<file path="src/rtl/stub_link_tx_if.sv">
// Handshake and data bundle between the stub FIFO, the link transmitter and its controller.
// The master side drives the controls and FIFO data; the slave side is the transmitter.
interface stub_link_tx_if;
  logic        en_proc;
  logic        start;
  logic        done;
  logic [35:0] data_in;
  logic        empty;
  logic        read_en;
  logic [31:0] data_out1;
  logic [31:0] data_out2;

  modport master (
    output en_proc, start, data_in, empty,
    input  done, read_en, data_out1, data_out2
  );

  modport slave (
    input  en_proc, start, data_in, empty,
    output done, read_en, data_out1, data_out2
  );
endinterface

</file>
<file path="src/rtl/stub_link_tx.sv">
// Stub link transmitter: drains 36-bit stubs from the upstream FIFO during a fixed read window.
// Each stub goes out as two framed 32-bit link words, and a trailer word pair closes every event.
module stub_link_tx #(
  parameter int NCYCLE    = 100,
  parameter int MAX_STUBS = 1023,
  parameter int CNT_W     = 10
) (
  input logic           clk,
  input logic           reset,
  stub_link_tx_if.slave bus
);

  localparam int CYC_W = (NCYCLE > 1) ? $clog2(NCYCLE) : 1;

  typedef enum logic [1:0] {
    IDLE,
    RUN,
    FLUSH,
    TRAIL
  } state_t;

  state_t           state;
  state_t           state_nxt;
  logic [CYC_W-1:0] cycle_cnt;
  logic [CNT_W-1:0] stub_cnt;
  logic [CNT_W-1:0] issued;
  logic [2:0]       bx;
  logic             rd_q;
  logic             rd_en;
  logic             last_cycle;
  logic             start_evt;
  logic             trail_go;
  logic [9:0]       idx;

  assign last_cycle = (cycle_cnt == CYC_W'(NCYCLE - 1));
  assign start_evt  = (state == IDLE) && bus.start && bus.en_proc;
  assign trail_go   = (state == TRAIL) && bus.en_proc;
  assign idx        = 10'(stub_cnt);
  assign bus.read_en = rd_en;

  always_ff @(posedge clk or posedge reset) begin
    if (reset) begin
      state <= IDLE;
    end else begin
      state <= state_nxt;
    end
  end

  // Every state transition waits for en_proc, so a paused link freezes the event in place.
  always_comb begin
    state_nxt = state;
    rd_en     = 1'b0;
    case (state)
      IDLE: begin
        if (bus.start && bus.en_proc) state_nxt = RUN;
      end
      RUN: begin
        if (bus.en_proc) begin
          rd_en = ~bus.empty && (issued < CNT_W'(MAX_STUBS));
          if (last_cycle) state_nxt = FLUSH;
        end
      end
      FLUSH: begin
        if (bus.en_proc) state_nxt = TRAIL;
      end
      TRAIL: begin
        if (bus.en_proc) state_nxt = IDLE;
      end
      default: state_nxt = IDLE;
    endcase
  end

  always_ff @(posedge clk or posedge reset) begin
    if (reset) begin
      cycle_cnt <= '0;
      issued    <= '0;
      stub_cnt  <= '0;
      bx        <= '0;
    end else begin
      if (start_evt) begin
        cycle_cnt <= '0;
        issued    <= '0;
      end else if ((state == RUN) && bus.en_proc) begin
        cycle_cnt <= cycle_cnt + CYC_W'(1);
        if (rd_en) issued <= issued + CNT_W'(1);
      end
      // A read already in flight is emitted even while en_proc is low, so the index must follow it.
      if (start_evt) begin
        stub_cnt <= '0;
      end else if (rd_q) begin
        stub_cnt <= stub_cnt + CNT_W'(1);
      end
      if (trail_go) bx <= bx + 3'd1;
    end
  end

  always_ff @(posedge clk or posedge reset) begin
    if (reset) begin
      rd_q          <= 1'b0;
      bus.done      <= 1'b0;
      bus.data_out1 <= '0;
      bus.data_out2 <= '0;
    end else begin
      rd_q     <= rd_en;
      bus.done <= trail_go;
      if (rd_q) begin
        bus.data_out1 <= {bus.data_in[35:18], 1'b1, bx, idx};
        bus.data_out2 <= {bus.data_in[17:0], 1'b1, bx, idx};
      end else if (trail_go) begin
        bus.data_out1 <= {18'h3FFFF, 1'b0, bx, idx};
        bus.data_out2 <= {18'h3FFFF, 1'b0, bx, idx};
      end else begin
        bus.data_out1 <= '0;
        bus.data_out2 <= '0;
      end
    end
  end

endmodule

</file>
<file path="src/flat_wrapper.sv">
// flat-port wrapper written by rule: the top's interface ports become plain ports
module stub_link_tx_flat 
#(
  parameter int NCYCLE    = 100,
  parameter int MAX_STUBS = 1023,
  parameter int CNT_W     = 10
)
  (clk, reset, bus_en_proc, bus_start, bus_data_in, bus_empty, bus_done, bus_read_en, bus_data_out1, bus_data_out2);
  stub_link_tx_if bus_i ();
  input logic clk;
  input logic reset;
  input wire logic [$bits(bus_i.en_proc)-1:0] bus_en_proc;
  input wire logic [$bits(bus_i.start)-1:0] bus_start;
  input wire logic [$bits(bus_i.data_in)-1:0] bus_data_in;
  input wire logic [$bits(bus_i.empty)-1:0] bus_empty;
  output wire logic [$bits(bus_i.done)-1:0] bus_done;
  output wire logic [$bits(bus_i.read_en)-1:0] bus_read_en;
  output wire logic [$bits(bus_i.data_out1)-1:0] bus_data_out1;
  output wire logic [$bits(bus_i.data_out2)-1:0] bus_data_out2;
  assign bus_i.en_proc = bus_en_proc;
  assign bus_i.start = bus_start;
  assign bus_i.data_in = bus_data_in;
  assign bus_i.empty = bus_empty;
  assign bus_done = bus_i.done;
  assign bus_read_en = bus_i.read_en;
  assign bus_data_out1 = bus_i.data_out1;
  assign bus_data_out2 = bus_i.data_out2;
  stub_link_tx #(.NCYCLE(NCYCLE), .MAX_STUBS(MAX_STUBS), .CNT_W(CNT_W)) u_core (.clk(clk), .reset(reset), .bus(bus_i));
endmodule
</file>
<file path="config.mk">
export PLATFORM = asap7
export DESIGN_NAME = stub_link_tx_flat
export DESIGN_NICKNAME = d
export VERILOG_FILES = /design/src/rtl/stub_link_tx_if.sv /design/src/rtl/stub_link_tx.sv /design/src/flat_wrapper.sv
export SDC_FILE = /design/constraint.sdc
export NUM_CORES = 1
export LEC_CHECK = 0
export BUFFER_PORTS_ARGS = -buffer_cell BUFx2_ASAP7_75t_R
export CAP_MARGIN = 0
export CORE_MARGIN = 0.75
export CORE_UTILIZATION = 49
export CORNER = WC
export CTS_CLUSTER_DIAMETER = 15
export DETAILED_ROUTE_END_ITERATION = 16
export GPL_TIMING_DRIVEN = 0
export HOLD_SLACK_MARGIN = 5.0
export PLACE_DENSITY = 0.85
export SYNTH_ARGS = -nofsm -noshare
export SYNTH_HDL_FRONTEND = slang
export SYNTH_SLANG_ARGS = --single-unit
</file>
<file path="constraint.sdc">
# times in ps, capacitances in fF
create_clock -name clk -period 410 [get_ports clk]
set_clock_uncertainty 5 [all_clocks]
set_input_delay 41 -clock clk [delete_from_list [all_inputs] [get_ports clk]]
set_output_delay 41 -clock clk [all_outputs]
set_load 1 [all_outputs]
</file>
# Word level (Yosys, flattened, before mapping)

Cells that the tools add are included.

Register bits: 98
Bits in latches: 0
Memory bits (writable): 0
Bits in read-only memories: 0
Bits of input ports: 41
Memories: 0

Add/subtract/negate cells: 4
$mul: 0
Divide/modulo/power cells: 0
Order comparisons: 1
Eq/ne operators: 9
Shifts and indexed selects: 0
Multiplexer cells: 18
Bitwise gates (word level): 1
Reduce and logical (&&, ||, !) cells: 12

Operators by type and width:

| operator                | number |
|---|---|
| $mux W32                | 3 |
| $mux W10                | 5 |
| $add A10 B1 Y10 const B | 2 |
| $mux W7                 | 2 |
| $lt A10 B10 Y1 const B  | 1 |
| $mux W2                 | 5 |
| $ne A2 B2 Y1 const B    | 4 |
| $pmux W2 S4             | 1 |
| $add A7 B1 Y7 const B   | 1 |
| $eq A7 B7 Y1 const B    | 1 |
| $logic_and A1 B1 Y1     | 6 |
| $reduce_bool A2 Y1      | 3 |
| $reduce_and A5 Y1       | 1 |
| $eq A2 B2 Y1 const B    | 2 |
| $add A3 B1 Y3 const B   | 1 |
| $eq A2 B1 Y1 const B    | 1 |
| $logic_not A2 Y1        | 1 |
| $mux W1                 | 2 |
| $ne A2 B1 Y1 const B    | 1 |
| $reduce_and A2 Y1       | 1 |
| $not A1 Y1              | 1 |

# Longest topological paths before layout

Depth after elaboration: 7
Mapped depth: 5
Gate-level depth less buffers: 4

# Worst setup path before layout

OpenSTA, ideal clock, no wires.

Path type: register to register
Start: reg u_core.rd_q
End: reg u_core.stub_cnt[9] (netlist: u_core.idx[9])
Library setup time: 33.3 ps
Data arrival time: 364.3 ps
Required time: 371.7 ps
Slack: 7.4 ps
Stages on the path, launching flop included: 6
Path buffers: 1
Path through: DFFASRHQNx1 -> OR5x1 -> BUFx3 -> OR4x1 -> XOR2x2 -> AND2x4

Longest elaborated chain between the ends: 1

Ends and longest elaborated chain:

| item                         | line                | text |
|---|---|---|
| from (decl)                  | stub_link_tx.sv:28  | `logic rd_q;` |
| from (signal assigned)       | stub_link_tx.sv:104 | `rd_q <= rd_en;` |
| $reduce_bool A2 Y1 (no line) | -                   |  |
| to (signal assigned)         | stub_link_tx.sv:91  | `stub_cnt <= stub_cnt + CNT_W'(1);` |
| to (decl)                    | stub_link_tx.sv:25  | `logic [CNT_W-1:0] stub_cnt;` |

Every way passes these cells.
A chain may end at the register's enable or synchronous reset.

# Worst setup path in the final report

Start: reg u_core.issued[6]
End: out bus_read_en

Longest elaborated chain between the ends: 4

Ends and longest elaborated chain:

| item                   | line               | text |
|---|---|---|
| from (decl)            | stub_link_tx.sv:26 | `logic [CNT_W-1:0] issued;` |
| from (signal assigned) | stub_link_tx.sv:85 | `if (rd_en) issued <= issued + CNT_W'(1);` |
| $lt A10 B10 Y1         | stub_link_tx.sv:59 | `rd_en = ~bus.empty && (issued < CNT_W'(MAX_STUBS));` |
| $logic_and A1 B1 Y1    | stub_link_tx.sv:59 |  |
| $mux W1                | stub_link_tx.sv:58 | `if (bus.en_proc) begin` |
| $mux W1                | stub_link_tx.sv:53 | `case (state)` |
| to (decl)              | flat_wrapper.sv:17 | `output wire logic [$bits(bus_i.read_en)-1:0] bus_read_en;` |

Every way passes these cells.

==> metrics.md <==
| Metric | Value |
|---|---|
| Largest area contributor in the netlist | `DFFASRHQNx1` |
| Hold Crit Depth | `5` |
| Via count | `4831` |
| Max Slew Vio Count | `0` |
| Ys Warns | `1` |
| Unrepaired setup endpoints after global routing | `yes` |
| PnR worst setup slack | `-30.5 ps` |
| Drt wl/cell | `1.98 um` |
| Syn Std Cell Area | `53.1 sq um` |
| Switching Share | `0.368` |
| Highest clock rate | `2.27 GHz` |
| Switching pwr | `0.195 mW` |
| Register area | `31.8 sq um` |
| FF-to-FF setup slack | `-26 ps` |
| Max Cap Viol | `0` |
| Area of the core | `106 sq um` |
| Die width | `11.9 um` |
| Multi-input combinational cell area | `16.7 sq um` |
| Largest net degree at the start of global routing | `35` |
| Num rows | `38` |
| Total clock buffers created by CTS | `9` |
| Fin crit period | `440 ps` |
| Fin. Hold Viols | `0` |
| DR iter-0 viols | `99` |
| Die Footprint | `142 sq um` |
| Worst-margin pin slew | `132 ps` |
| Max clock buf depth | `2` |
| WP data arrival | `394 ps` |
| Clock Tree Root | `BUFx2` |
| Hold Path Origin | `bus_en_proc` |
| Reg2reg start | `u_core.state[1]` |
| Detailed-placement wirelength estimate | `743 um` |
| Layout fillers | `360` |
| Total grt overflow | `0` |
| WL final | `1540 um` |
| Syn_area_per_cell | `0.154 sq um` |
| Antenna-violating nets left | `0` |
| FF-to-FF End | `u_core.bus.data_out2[26]` |
| Worst reg-to-reg path cell count | `7` |
| Commonest non-fill, non-tap cell in the layout | `BUFx2` |
| Status | `finished with violations` |
| DR vias/cell | `6.20` |
| Most frequent cells in the layout | `282 x BUFx2, 84 x DFFASRHQNx1, 84 x TIEHIx1` |
| N_diodes | `0` |
| Critical Path RT | `364 ps` |
| Internal cell power | `0.334 mW` |
| Port bufs | `106` |
| CTS clk-pin slew, worst paths | `63 ps` |
| Total Neg Setup Slack | `-278 ps` |
| Initial Utilization | `0.499` |
| Combinational power share | `0.382` |
| Yosys reg bits | `84` |
| I/O Pins | `107` |
| Clk Latency, worst-skew pair | `106 ps` |
| Slew headroom | `0.587` |
| Worst hold slack | `18.3 ps` |
| Finished Layout Cells | `779` |
| Crit path max fanout | `2` |
| Failing checks | `setup timing` |
| PwrDens | `6580 nW/um^2` |
| Crit Path Category | `register to primary output` |
| DR DRC count | `0` |
| Sequential power share | `0.431` |
| Yosys cell types | `27` |
| Share of cells above drive strength 1 | `0.481` |
| Critical path capture point type | `primary output` |
| Sequential fraction of the synthesis area | `0.599` |
| DP Worst Slack | `-10.6 ps` |
| # placed instances | `612` |
| Final setup viols | `20` |
| Area Growth Syn to Fin | `51.6%` |
| Sink Count | `84` |
| CTS H-Tree Depth | `3` |
| Maximum vdd drop | `0.00322 V` |
| Final Cycle Share | `1.07` |
| Clock Power Share | `0.187` |
| Tot GR Track Use | `0.129` |
| Cell count after synthesis | `345` |
| Top-area cell type share of the netlist area | `0.599` |
| GPL Wtd Cong | `0.550` |
| Crit path launch type | `register` |
| Wire length of the first global-routing pass | `2240 um` |
| HP Class | `primary input to register` |
| Layout Utilization | `0.757` |
| Die H | `11.9 um` |
| Worst hold endpoint | `u_core.state[1]` |
| P_leak | `875 nW` |
| TritonCTS clock tree | `built` |
| TritonRoute pass-1 iters | `4` |
| Main area contributors after synthesis | `DFFASRHQNx1 60%, AO21x1 7.1%, INVx1 5.3%` |
| Nets@finish | `739` |
| Vias in the first global route | `4499` |
==> metal layers <==
layer	global-route usage	routed length, um	share of wire
M2	0.242	422	0.27
M3	0.303	851	0.55
M4	0.0399	203	0.13
M5	0.0396	63	0.041
M6	0	0	0
M7	0	0	0
==> worst max-delay path: stages (launching register included) <==
cell and delay (ps):
DFFASRHQNx1 106, OR4x1 70, OR3x1 51, AND2x2 36, BUFx3 28
==> kinds of logic after synthesis <==
logic type,share of synthesized area
AOI/OAI and AO/OA,0.112
xor gates and xnor gates,0.0244
buffers and inverters,0.0919
DFF,0.599
other,0.000823
and+or+nand+nor,0.172
==> worst max-delay path by stage <==
stage,slack (ps),end,startpoint
2_1_floorplan,7,u_core.idx[9],u_core.rd_q
3_3_place_gp,-6,u_core.idx[1],u_core.state[1]
3_5_place_dp,-11,u_core.issued[4],u_core.state[1]
6_report,-30,bus_read_en,u_core.issued[6]
5_1_grt,-50,bus_read_en,u_core.issued[6]
4_1_cts,-50,bus_read_en,u_core.issued[2]
==> metrics by stage <==
step | total power, mW | area [sq um]
floorplan | 0.348 | 56.8
global placement | 0.380 | 66.7
detailed placement | 0.388 | 67.4
CTS | 0.511 | 78.5
global route | 0.546 | 80.5
finish | 0.530 | 80.5
==> registers in the layout (all words and copies together) (netlist names), 2 cells and up <==
name,flops
u_core.idx,10
u_core.bx,3
u_core.cycle_cnt,7
u_core.state,2
u_core.issued,10
u_core.bus.data_out2,18
u_core.bus.data_out1,32
==> cell usage after synthesis, drive strengths merged <==
master and n:
DFFASRHQN 84, INV 64, AO21 44, BUF 28, NOR2 21, AND3 16, OR3 15, NAND2 14
OAI21 10, OR4 9, AND2 8, OR2 8, XOR2 5, OR5 4, OA21 3, XNOR2 3
AOI21 2, NOR3 2, OA211 2, AND5 1, OAI22 1, TIEHI 1
==> cell type report <==
class                           count  area share
Buffer                             26      0.0284
Clock buffer                       11      0.0112
Clock inverter                      5     0.00543
Inverter                           64      0.0355
Multi-Input combinational cell    169       0.207
Sequential cell                    84       0.395
Tap cell                           76      0.0275
Tie cell                           84      0.0456
Timing Repair Buffer              260       0.244
==> power groups by stage <==
stage          combinational [mW]  sequential, mW  clock (mW)
2_1_floorplan               0.111           0.238           0
3_3_place_gp                0.139           0.241           0
3_5_place_dp                0.144           0.243           0
4_1_cts                     0.189           0.225      0.0969
5_1_grt                     0.211           0.230       0.106
6_report                    0.202           0.228      0.0991
==> timing repair <==
| action | 4_1_cts | 5_1_grt |
|---|---|---|
| gates resized for setup | 2 | 23 |
| pin swaps | 4 | 9 |
| endpoints found under the hold margin | 92 | 36 |
| setup buffers | 20 | 15 |
| endpoints found under the setup margin | 12 | 51 |
| hold buffers | 114 | 4 |
| cloned | 0 | 1 |
No activity file was read; power rests on OpenSTA's default activity.
